$ cat src/rtl/mem_pkg.sv
// Shared memory-side definitions for the load/store units.
package mem_pkg;

    // Store types share the funct3 encoding of the load types (LB/LH/LW).
    localparam logic [2:0] ST_SB = 3'b000;
    localparam logic [2:0] ST_SH = 3'b001;
    localparam logic [2:0] ST_SW = 3'b010;

    localparam int WORD_BYTES = 4;

    typedef enum logic [1:0] {
        IDLE    = 2'd0,
        BEAT_LO = 2'd1,
        BEAT_HI = 2'd2
    } st_state_e;

endpackage

$ cat src/rtl/store_lane_align.sv
// Combinational lane placement: turns (byte offset, data, type) into a
// 64-bit two-word data image and an 8-bit byte mask spanning both words.
module store_lane_align
    import mem_pkg::*;
(
    input  logic [1:0]  addr_lo,
    input  logic [31:0] data,
    input  logic [2:0]  st_type,
    output logic [63:0] d,
    output logic [7:0]  m,
    output logic        split,
    output logic        valid_type
);

    logic [3:0]  bmask;
    logic [63:0] dz;

    // Pick size-dependent mask and zero-extended data, then shift into lanes.
    always_comb begin
        bmask      = 4'b0000;
        dz         = 64'd0;
        valid_type = 1'b1;
        case (st_type)
            ST_SB: begin
                bmask = 4'b0001;
                dz    = {56'd0, data[7:0]};
            end
            ST_SH: begin
                bmask = 4'b0011;
                dz    = {48'd0, data[15:0]};
            end
            ST_SW: begin
                bmask = 4'b1111;
                dz    = {32'd0, data};
            end
            default: valid_type = 1'b0;
        endcase
        m     = {4'b0000, bmask} << addr_lo;
        d     = dz << {addr_lo, 3'b000};
        split = |m[7:4];
    end

endmodule

$ cat src/rtl/store_unit.sv
// Store unit: accepts SB/SH/SW with any alignment and drives a registered
// word-wide write port with byte strobes, splitting word-crossing stores
// into two consecutive beats.
module store_unit
    import mem_pkg::*;
#(
    parameter int ADDR_WIDTH = 32,
    parameter int DATA_WIDTH = 32,
    parameter int MEM_SIZE   = 512
) (
    input  logic                    clk,
    input  logic                    rst,
    input  logic                    st_valid,
    output logic                    st_ready,
    input  logic [ADDR_WIDTH-1:0]   st_addr,
    input  logic [DATA_WIDTH-1:0]   st_data,
    input  logic [2:0]              st_type,
    output logic                    mem_we,
    output logic [ADDR_WIDTH-3:0]   mem_waddr,
    output logic [DATA_WIDTH-1:0]   mem_wdata,
    output logic [WORD_BYTES-1:0]   mem_wstrb,
    output logic                    st_done,
    output logic                    st_err
);

    // Word index limit widened by one bit so w+1 never wraps to 0.
    localparam logic [ADDR_WIDTH-2:0] MEM_LIMIT = (ADDR_WIDTH-1)'(MEM_SIZE);

    st_state_e state, state_nx;

    logic [63:0] al_d;
    logic [7:0]  al_m;
    logic        al_split;
    logic        al_valid;

    logic [ADDR_WIDTH-2:0] w_ext;
    logic [ADDR_WIDTH-2:0] w_hi;
    logic                  lo_oor;
    logic                  hi_oor;
    logic                  accept;

    // Pending high beat, captured at accept.
    logic                  split_q;
    logic [ADDR_WIDTH-3:0] hi_waddr_q;
    logic [31:0]           hi_wdata_q;
    logic [3:0]            hi_wstrb_q;
    logic                  hi_oor_q;
    logic                  lo_oor_q;

    store_lane_align u_align (
        .addr_lo    (st_addr[1:0]),
        .data       (st_data),
        .st_type    (st_type),
        .d          (al_d),
        .m          (al_m),
        .split      (al_split),
        .valid_type (al_valid)
    );

    assign w_ext  = {1'b0, st_addr[ADDR_WIDTH-1:2]};
    assign w_hi   = w_ext + 1'b1;
    assign lo_oor = (w_ext >= MEM_LIMIT);
    assign hi_oor = (w_hi  >= MEM_LIMIT);
    assign accept = st_valid && st_ready;

    // State register.
    always_ff @(posedge clk) begin
        if (rst) state <= IDLE;
        else     state <= state_nx;
    end

    // Next state and ready; ready depends only on state, split flag and reset.
    always_comb begin
        state_nx = state;
        st_ready = 1'b0;
        case (state)
            IDLE: begin
                st_ready = 1'b1;
                if (accept) state_nx = BEAT_LO;
            end
            BEAT_LO: begin
                if (split_q) begin
                    state_nx = BEAT_HI;
                end else begin
                    st_ready = 1'b1;
                    state_nx = accept ? BEAT_LO : IDLE;
                end
            end
            BEAT_HI: begin
                st_ready = 1'b1;
                state_nx = accept ? BEAT_LO : IDLE;
            end
            default: state_nx = IDLE;
        endcase
        if (rst) st_ready = 1'b0;
    end

    // Write port: load beat 1 on accept, the high beat after a split low
    // beat, otherwise drop the write strobes and completion pulses.
    always_ff @(posedge clk) begin
        if (rst) begin
            mem_we     <= 1'b0;
            mem_waddr  <= '0;
            mem_wdata  <= '0;
            mem_wstrb  <= '0;
            st_done    <= 1'b0;
            st_err     <= 1'b0;
            split_q    <= 1'b0;
            hi_waddr_q <= '0;
            hi_wdata_q <= '0;
            hi_wstrb_q <= '0;
            hi_oor_q   <= 1'b0;
            lo_oor_q   <= 1'b0;
        end else if (accept) begin
            mem_we     <= al_valid && !lo_oor;
            mem_waddr  <= st_addr[ADDR_WIDTH-1:2];
            mem_wdata  <= al_d[31:0];
            mem_wstrb  <= (al_valid && !lo_oor) ? al_m[3:0] : 4'b0000;
            st_done    <= !al_split;
            st_err     <= !al_split && (!al_valid || lo_oor);
            split_q    <= al_split;
            hi_waddr_q <= w_hi[ADDR_WIDTH-3:0];
            hi_wdata_q <= al_d[63:32];
            hi_wstrb_q <= al_m[7:4];
            hi_oor_q   <= hi_oor;
            lo_oor_q   <= lo_oor;
        end else if (state == BEAT_LO && split_q) begin
            mem_we     <= !hi_oor_q;
            mem_waddr  <= hi_waddr_q;
            mem_wdata  <= hi_wdata_q;
            mem_wstrb  <= hi_oor_q ? 4'b0000 : hi_wstrb_q;
            st_done    <= 1'b1;
            st_err     <= lo_oor_q || hi_oor_q;
            split_q    <= 1'b0;
        end else begin
            mem_we     <= 1'b0;
            mem_wstrb  <= 4'b0000;
            st_done    <= 1'b0;
            st_err     <= 1'b0;
            split_q    <= 1'b0;
        end
    end

endmodule
$ cat config.mk
export PLATFORM = ihp-sg13g2
export DESIGN_NAME = store_unit
export DESIGN_NICKNAME = d
export VERILOG_FILES = /design/src/rtl/mem_pkg.sv /design/src/rtl/store_lane_align.sv /design/src/rtl/store_unit.sv
export SDC_FILE = /design/constraint.sdc
export NUM_CORES = 1
export LEC_CHECK = 0
export ABC_AREA = 1
export BUFFER_PORTS_ARGS = -buffer_cell sg13g2_buf_2
export CAP_MARGIN = 20
export CORE_MARGIN = 22
export CORE_UTILIZATION = 56
export CTS_BUF_LIST = sg13g2_buf_4 sg13g2_buf_8 sg13g2_buf_16
export CTS_CLUSTER_SIZE = 8
export DETAILED_ROUTE_END_ITERATION = 7
export GPL_TIMING_DRIVEN = 0
export PLACE_DENSITY = 0.88
export SYNTH_ARGS = -nofsm -noshare
export SYNTH_HDL_FRONTEND = slang
export SYNTH_SLANG_ARGS = --single-unit
$ cat constraint.sdc
create_clock -name clk -period 2.3 [get_ports clk]
set_input_delay 0.345 -clock clk [delete_from_list [all_inputs] [get_ports clk]]
set_output_delay 0.345 -clock clk [all_outputs]
set_load 0.005 [all_outputs]
==> results.cfg, run 1 <==
[min_path]
hold_depth = 3
hold_path.class = in2reg
min_from = st_data[29]
hold_end = hi_wdata_q[21]

[sta]
rsz0062_at_grt = false
tightest_slew_ns = 0.606
relSlewSlack_pct = 75.8
holdWs_ns = 0.183
fin_crit_ns = 2.11
setup_viol = 0
hold_viol_final = 0
fmax_mhz = 475
finalCritPeriodShare_pct = 91.5
drv_fanout = 1
clock_skew_ns = 0.00720
drv_slew = 0

[detailed_routing]
wl_um = 36000
drt_iter0_drc = 782
via_count = 7713
ant_nets = 0
drc = 0
drtPass1Iterations = 5
avgRoutedWirePerCell_um = 29.4
via_per_inst = 6.30

[logic_synthesis]
ys.flop_type = dfrbpq_1
synth.most_common_cell = a21oi_1
synth_common_cells = 138 x a21oi_1, 131 x dfrbpq_1, 127 x nand2_1
yosys_warnings = 1
synth.distinct_cells = 28
yosys.area.top_type = dfrbpq_1
synth_seq_area_share_pct = 51.2
synth-seq-cells = 131
syn_area_per_cell_um2 = 14.8
synthCells = 847
synth.top_cells.by_area = dfrbpq_1 51%, a21oi_1 10%, nand2_1 7.4%, o21ai_1 4.4%, nand3_1 4.3%
netlist.area_leader.share_pct = 51.2
netlist_area_um2 = 12500

[die]
io_pins = 140
rows = 39
die_h_um = 194
dieArea_um2 = 37500
core_um2 = 22000
die-width_um = 194
taps = 0
initial_core_util_pct = 56.9

[cts]
h-tree-depth = 5
cts-root-buf = buf_8
cts_tree = done
clk_latency_ns = 0.37
cts_buffer_depth = 3
clock_sinks = 131
postCtsHoldBufs = 0
cts_buffers = 49
clkTransAtPathRegs_ns = 0.03

[pwr]
leakage_uw = 0.451
power.density_nw_per_um2 = 398
total_power_uw = 6630
vdd_drop_max_mv = 17.0

[global_routing]
grt_max_degree = 17
antenna_found_initial = 0
track_usage_pct = 12.9
overflow = 0
first_global_vias = 7336
grt_pass1_wl_um = 53200

[setup_path]
reg2regPathDepth = 14
reg2reg_to = mem_wdata[22]
crit_type = in2reg
r2r_start = split_q
critPathCaptureType = flip-flop
cp-start-kind = input port
crit_required_ns = 2.55
ff2ff_setup_slack_ns = 0.22
crit_fanout = 4
arrival_ns = 2.36

[placement]
hpwl_um = 27400
place_inst = 1172
dpl_cell_area_um2 = 15100
place.gp.congestion = 0.527
portBuffers = 136

[final_layout]
finalNonFillerCells = 1224
stdcell_area_um2 = 16700
final_layout_size_suffix_gt1_share_pct = 17.4
nFillCells = 931
syn_to_final_growth_pct = 33.0
layout.nets = 1293
fin_util_pct = 75.7
diodes = 0

[run]
cap_viol_max_count = 0

[status]
status = complete, but fails checks
violations = fanout limit
placed cells by master (no fill, tap or decap), types with 4 or more instances in the layout:
cell type | netlist | layout
nor2_2 | 5 | 5
nand4_1 | 7 | 7
nor3_1 | 14 | 14
a21oi_1 | 138 | 138
a22oi_1 | 42 | 42
nand3_1 | 59 | 59
o21ai_1 | 61 | 61
nor3_2 | 4 | 4
buf_16 | 0 | 16
buf_2 | 1 | 139
nor2b_1 | 14 | 14
nor2_1 | 58 | 58
buf_1 | 56 | 113
xnor2_1 | 5 | 5
tiehi | 1 | 131
a221oi_1 | 9 | 9
nand3b_1 | 7 | 7
buf_8 | 0 | 33
dfrbpq_1 | 131 | 131
inv_1 | 65 | 68
nand2_1 | 127 | 126
nand2_2 | 10 | 11
nand2b_1 | 20 | 20
critical path: stages:
cell and delay (ns):
buf_2 0.07, nand2_2 0.08, nor3_2 0.19, nand4_1 0.31
nor3_2 0.22, nand3_1 0.22, nor2_2 0.13, nand3_1 0.21
nor2b_2 0.11, nand2_2 0.08, nand2_2 0.04, nand2_2 0.06
nor2_2 0.08, nand2_2 0.07, nor2_2 0.08, nor2b_2 0.04
per-stage QoR:
stage | setup TNS, ns | setup slack (ns)
floorplan | 0 | 0.466
global placement | 0 | 0.0840
detailed placement | -0.0497 | -0.0497
CTS | 0 | 0.0525
global route | 0 | 0.0545
finish | 0 | 0.195
state kept, by name, indices dropped and copies added, names as in the netlist:
signal,cells
mem_wdata,32
mem_we,1
st_done,1
split_q,1
mem_wstrb,4
hi_wdata_q,24
hi_oor_q,1
st_err,1
mem_waddr,30
hi_wstrb_q,3
state,2
lo_oor_q,1
hi_waddr_q,30
layer usage:
| metal | up-vias | part of all wire, % | wire [um] | global-route usage, % |
|---|---|---|---|---|
| Metal4 | 12 | 11 | 4010 | 1.03 |
| Metal1 | 3623 | - | - | - |
| Metal2 | 3519 | 46 | 16500 | 32.3 |
| Metal5 | - | 0.41 | 148 | 0 |
| Metal3 | 559 | 42 | 15300 | 19.8 |
how the worst max path moves through the flow:
stage | start | endpoint | slack [ns] | depth (start not counted)
2_1_floorplan | st_addr[4] | hi_oor_q | 0.47 | 15
3_3_place_gp | st_addr[2] | hi_oor_q | 0.08 | 16
3_5_place_dp | rst | mem_wdata[22] | -0.05 | 14
4_1_cts | split_q | mem_wdata[22] | 0.05 | 14
5_1_grt | state[1] | mem_wdata[22] | 0.05 | 15
6_report | st_addr[2] | hi_oor_q | 0.19 | 16
what timing repair did:
item | 4_1_cts | 5_1_grt
resized for setup | 0 | 3
setup buffers | 0 | 0
setup endpoints to repair | 0 | 8
power by group:
group | switching [uW] | total (uW) | internal, uW
Sequential | 28.7 | 3230 | 3200
Combinational | 301 | 460 | 159
Clock | 875 | 2940 | 2060
Total | 1200 | 6630 | 5420
kinds of logic after synthesis:
family	after synthesis	share of synthesized area (%)
xor+xnor	6	0.695
flops	131	51.2
buf+inv	123	6.26
other cells	1	0.0579
compound gates	253	19.4
simple gates	333	22.4
area by class of cell:
| type | instances | area (um2) | area share [%] |
|---|---|---|---|
| flip-flops and latches | 131 | 6420 | 38.5 |
| multi-input cells | 592 | 5330 | 32.0 |
| repair buffers | 195 | 1670 | 9.99 |
| clock buffers | 49 | 1500 | 9.03 |
| tie cells | 131 | 951 | 5.70 |
| plain buffers | 58 | 430 | 2.58 |
| inverters | 65 | 354 | 2.12 |
| clock inverters | 3 | 16.3 | 0.0980 |
Note: power is estimated with default switching activity, not from simulation.
==> inputs of run 2 (changes only) <==
Settings changed: ABC_AREA 1 to unset, CORE_UTILIZATION 56 to 57, PLACE_DENSITY 0.88 to 0.89.
==> run 2 against run 1 <==
  * The run still ends with fanout limit unresolved
  * Synthesized area rose by 2.5%
  * Sequential cell count did not move
  * Combinational power rose by 6.5%
  * First-iteration DRC count fell by 5.2%
  * Clock power barely moved
  * Via count fell by 1.6%
  * Sequential power barely moved
  * Clock skew fell by 0.0029 ns
  * Critical path depth fell by 4
  * Utilization rose by 1.0 points
  * Routed wire length rose by 0.99%
==> results.cfg, run 2 <==
[status]
status = complete, but fails checks
violations = fanout limit

[global_routing]
track_usage_pct = 13.0
overflow = 0
grt_max_degree = 17
antenna_found_initial = 0
grt_pass1_wl_um = 53800
first_global_vias = 7227

[die]
initial_core_util_pct = 58.2
die-width_um = 194
io_pins = 140
taps = 0
core_um2 = 22100
rows = 39
dieArea_um2 = 37700
die_h_um = 194

[final_layout]
nFillCells = 910
layout.nets = 1249
largest_register_ffs = 32
syn_to_final_growth_pct = 32.0
reg_top3 = mem_wdata (32), hi_waddr_q (30), mem_waddr (30)
layout_commonest_cell = buf_2
fin_util_pct = 76.8
final_layout_size_suffix_gt1_share_pct = 18.1
diodes = 0
finalNonFillerCells = 1180
regMostFlops = mem_wdata
final_cell_mix = 147 x buf_2, 131 x dfrbpq_1, 131 x tiehi

[pwr]
total_power_uw = 6660
leakage_uw = 0.450
power.density_nw_per_um2 = 393
vdd_drop_max_mv = 10.2

[logic_synthesis]
synth.most_common_cell = dfrbpq_1
yosys-mux-area-fraction_pct = 2.40
synth_common_cells = 131 x dfrbpq_1, 95 x o21ai_1, 85 x a21oi_1
ys.flop_type = dfrbpq_1
synth.distinct_cells = 33
synth-compound-area-share_pct = 18.3
syn_area_per_cell_um2 = 16.0
yosys_warnings = 1
yosys.area.top_type = dfrbpq_1
synth_comb_area_leader = simple AND/OR/NAND/NOR gates
synth-seq-cells = 131
synth_seq_area_share_pct = 50.0
netlist.area_leader.share_pct = 50.0
synth-xor-area-share_pct = 3.16
synthSimpleGateAreaFrac_pct = 19.6
synth.top_cells.by_area = dfrbpq_1 50%, o21ai_1 6.7%, a21oi_1 6.0%, nor3_1 4.5%, nor2_1 4.2%
netlist_area_um2 = 12800
synthCells = 804

[placement]
hpwl_um = 27700
portBuffers = 128
place_inst = 1128
place.gp.congestion = 0.587

[run]
cap_viol_max_count = 0

[sta]
drv_fanout = 1
setup_viol = 0
rsz0062_at_grt = false
holdWs_ns = 0.177
relSlewSlack_pct = 86.4
hold_viol_final = 0
clock_skew_ns = 0.00427
drv_slew = 0
fmax_mhz = 522
fin_crit_ns = 1.91
setup_tns_ns = 0
tightest_slew_ns = 0.341
finalCritPeriodShare_pct = 83.2

[detailed_routing]
wl_um = 36300
wl_metal4_um = 3860
drt_iter0_drc = 741
wl_metal2_um = 17300
drtPass1Iterations = 5
ant_nets = 0
route.metal3.wl_um = 15000
via_per_inst = 6.43
avgRoutedWirePerCell_um = 30.8
drc = 0
via_count = 7586

[cts]
h-tree-depth = 5
cts_buffer_depth = 3
cts-root-buf = buf_8
cts_tree = done
clock_sinks = 131
postCtsHoldBufs = 0
post-cts-setup-buffers = 0
clk_latency_ns = 0.37
cts_buffers = 49
clkTransAtPathRegs_ns = 0.03
ctsResizeCount = 0

[min_path]
min_from = st_data[24]
hold_path.class = in2reg

[setup_path]
crit_required_ns = 2.53
crit_start = state[1]
crit_fanout = 8
cp-start-kind = flip-flop
arrival_ns = 2.14
r2r_start = state[1]
crit_type = reg2reg
critPathCaptureType = flip-flop
-- run 2: cell count changes after synthesis, sizes merged, moves of 17 or more --
| cell | previous run | this run |
|---|---|---|
| nand2b | 20 | 2 |
| nand3 | 59 | 13 |
| xnor2 | 5 | 23 |
| a22oi | 42 | 21 |
| nor3 | 18 | 65 |
| a221oi | 9 | 32 |
| buf | 58 | 81 |
| mux2 | 0 | 17 |
| and2 | 0 | 37 |
| o21ai | 61 | 95 |
| nand2 | 137 | 47 |
| inv | 65 | 28 |
| a21oi | 139 | 85 |
-- run 2: area by class of cell --
| type | instances | area, um2 | share of cell area (%) |
|---|---|---|---|
| clock buffers | 49 | 1500 | 8.88 |
| inverters | 28 | 158 | 0.931 |
| repair buffers | 194 | 1640 | 9.68 |
| clock inverters | 3 | 16.3 | 0.0964 |
| tie cells | 131 | 951 | 5.61 |
| plain buffers | 81 | 680 | 4.01 |
| flip-flops and latches | 131 | 6420 | 37.9 |
| multi-input cells | 563 | 5580 | 32.9 |
-- run 2: final timing paths --
path / slack, ns / depth (start not counted) / to
max: 0.39 / 12 / hi_wdata_q[23]
min: 0.18 / 3 / hi_wdata_q[16]
max reg2reg: 0.39 / 12 / hi_wdata_q[23]
min reg2reg: 0.29 / 2 / hi_wdata_q[8]
-- run 2: cells by family (layout without fill, tap and decap cells) --
group	after synthesis	count (layout)
buffers and inverters	109	355
muxes	17	17
DFF	131	131
xor gates and xnor gates	28	28
AOI/OAI and AO/OA	235	235
and+or+nand+nor	283	283
other	1	131
-- run 2: power by group --
group / switching, uW / internal [uW]
combinational: 309 / 180
clock: 856 / 2060
sequential: 37.4 / 3220
-- run 2: metal layers --
layer	up-vias	part of all wire [%]	track usage [%]
Metal5	-	0.43	0
Metal4	23	11	1.74
Metal3	539	41	18.5
Metal2	3455	48	33.8
Metal1	3569	-	-
-- run 2: per-stage QoR --
step / worst slack [ns] / area [um2]
detailed placement: 0.0663 / 15400
global route: 0.243 / 16900
global placement: 0.592 / 14900
CTS: 0.413 / 16900
floorplan: 0.955 / 13800
finish: 0.385 / 16900
-- run 2: critical path, stage by stage, from the launching register on --
cell,delay [ns]
dfrbpq_1,0.19
o21ai_1,0.16
nand3_1,0.12
buf_2,0.11
inv_4,0.03
buf_1,0.19
nand4_1,0.16
buf_4,0.12
buf_1,0.17
or2_1,0.15
buf_4,0.08
buf_1,0.17
o21ai_1,0.14
==> inputs of run 3 (changes only) <==
Clock period 2.3 ns to 1.8 ns, I/O delays scaled along.
==> run 3 against run 2 <==
  * The run still ends with fanout limit unresolved
  * Via count shrank 0.17%
  * Sequential power up 28%
  * Sequential cell count unchanged
  * Clock skew is essentially flat
  * Clock power up 28%
  * Critical path depth shrank 6
  * Cell area grew 0.13%
  * Utilization is 0.099 points higher
  * Sequential share of layout area about the same
  * Global-route usage stayed put
  * Combinational power is 28% higher
  * Non-clock buffer count increased by 1
  * Largest cell class unchanged
  * Largest power group unchanged
==> results.cfg, run 3 (synthesized netlist as in run 2, its figures left out) <==
[status]
status = complete, but fails checks
violations = fanout limit

[setup_path]
crit_fanout = 8
critPathCaptureType = output port
crit_required_ns = 1.53
reg2regPathDepth = 12
arrival_ns = 1.48
reg2reg_to = hi_wdata_q[23]
slowest_delay_ns = 0.19
cp-start-kind = flip-flop
crit_slowest_cell = dfrbpq_1
crit_type = reg2out
ff2ff_setup_slack_ns = 0.11
worstPathCellList = o21ai_1 > and2_1 > buf_1 > buf_2 > buf_1 > buf_2
r2r_start = split_q

[detailed_routing]
ant_nets = 0
via_per_inst = 6.41
drc = 0
wl_metal4_um = 3970
wl_um = 36500
drtPass1Iterations = 5
drt_iter0_drc = 707
via_count = 7573
avgRoutedWirePerCell_um = 30.9
wl_metal2_um = 17400
route.metal3.wl_um = 14900

[die]
die-width_um = 194
core_um2 = 22100
die_h_um = 194
dieArea_um2 = 37700
rows = 39
initial_core_util_pct = 58.2
io_pins = 140
taps = 0

[final_layout]
layout.nets = 1250
syn_to_final_growth_pct = 32.1
layout_commonest_cell = buf_2
regMostFlops = mem_wdata
diodes = 0
final_layout_size_suffix_gt1_share_pct = 18.5
largest_register_ffs = 32
stdcell_area_um2 = 17000
reg_top3 = mem_wdata (32), hi_waddr_q (30), mem_waddr (30)
final_cell_mix = 151 x buf_2, 131 x dfrbpq_1, 131 x tiehi

[sta]
setup_tns_ns = 0
finalCritPeriodShare_pct = 97.4
hold_viol_final = 0
fin_crit_ns = 1.75
fmax_mhz = 571
setup_viol = 0
drv_fanout = 1
drv_slew = 0
holdWs_ns = 0.100
tightest_slew_ns = 0.361
clock_skew_ns = 0.00453
relSlewSlack_pct = 85.6

[pwr]
power.density_nw_per_um2 = 502
total_power_uw = 8520
p_sw_uw = 1540
p_sw_share_pct = 18.1
vdd_drop_max_mv = 10.2
leakage_uw = 0.449
p_comb_share_pct = 7.4
internal_power_uw = 6980
pwr-share-clk_pct = 43.8
seq_power_share_pct = 48.8

[global_routing]
grt_max_degree = 17
first_global_vias = 7227
overflow = 0
antenna_found_initial = 0
track_usage_pct = 13.0
grt_pass1_wl_um = 53800

[placement]
place.gp.congestion = 0.587
dpl_cell_area_um2 = 15400
hpwl_um = 27700
portBuffers = 128

[min_path]
hold_depth = 3
min_from = st_data[25]
hold_path.class = in2reg
hold_end = hi_wdata_q[17]

[cts]
h-tree-depth = 5
clk_latency_ns = 0.37
clkTransAtPathRegs_ns = 0.02
cts_buffers = 49
cts_buffer_depth = 3
clock_sinks = 131
cts_tree = done
cts-root-buf = buf_8

[run]
cap_viol_max_count = 0
[run 3: cell types whose count changed in the layout (fill, tap and decap cells not counted), sizes merged]
cell | previous run | this run
buf | 324 | 325
[run 3: power groups by stage]
stage                     Combinational (uW)  Sequential, uW  Clock, uW
after floorplan                          317            4180          0
after global placement                   547            4180          0
after detailed placement                 595            4190          0
after CTS                                609            4160       3730
after global routing                     684            4170       3880
final                                    628            4160       3730
[run 3: worst max path at each step]
stage                           start              to  slack (ns)  cells after the start
after detailed placement     st_valid  hi_wdata_q[23]       -0.36                     13
after global routing          split_q        st_ready      -0.008                      6
final                         split_q        st_ready        0.05                      6
after CTS                    state[1]   mem_wdata[19]        0.02                     10
after floorplan           st_addr[12]  hi_waddr_q[28]        0.53                      8
after global placement    st_addr[24]    mem_wstrb[1]        0.17                      6
[run 3: per-layer routing]
layer	part of all wire (%)	global-route usage (%)	vias to the layer above
Metal1	-	-	3568
Metal2	48	33.8	3420
Metal3	41	18.5	569
Metal4	11	1.74	16
Metal5	0.33	0	-
[run 3: stage by stage]
| stage | util [%] | worst slack, ns | cells |
|---|---|---|---|
| floorplan | - | 0.530 | 934 |
| global placement | 67.7 | 0.167 | 1062 |
| detailed placement | 69.9 | -0.359 | 1128 |
| CTS | 76.8 | 0.0153 | 1180 |
| global route | 76.9 | -0.00802 | 1181 |
| finish | 76.9 | 0.0473 | 1181 |
[run 3: repair_timing]
item,4_1_cts,5_1_grt
endpoints found under the setup margin,8,22
cloned,0,0
setup buffers,0,1
hold buffers,0,0
resized for setup,2,4
pin swaps,0,3
[run 3: layout make-up]
cell class                 count  area, um2
timing repair buffer         195       1660
sequential                   131       6420
tie                          131        951
clock buffer                  49       1500
buffer                        81        680
multi-input combinational    563       5580
inverter                      28        158
fill                         910       5110
clock inverter                 3       16.3
[run 3: worst max-delay path: cells and delay by family, from the launching register on]
kind	cells	cell delay, ns
and+or+nand+nor	1	0.12
AOI/OAI and AO/OA	1	0.16
DFF	1	0.19
buffers and inverters	4	0.64
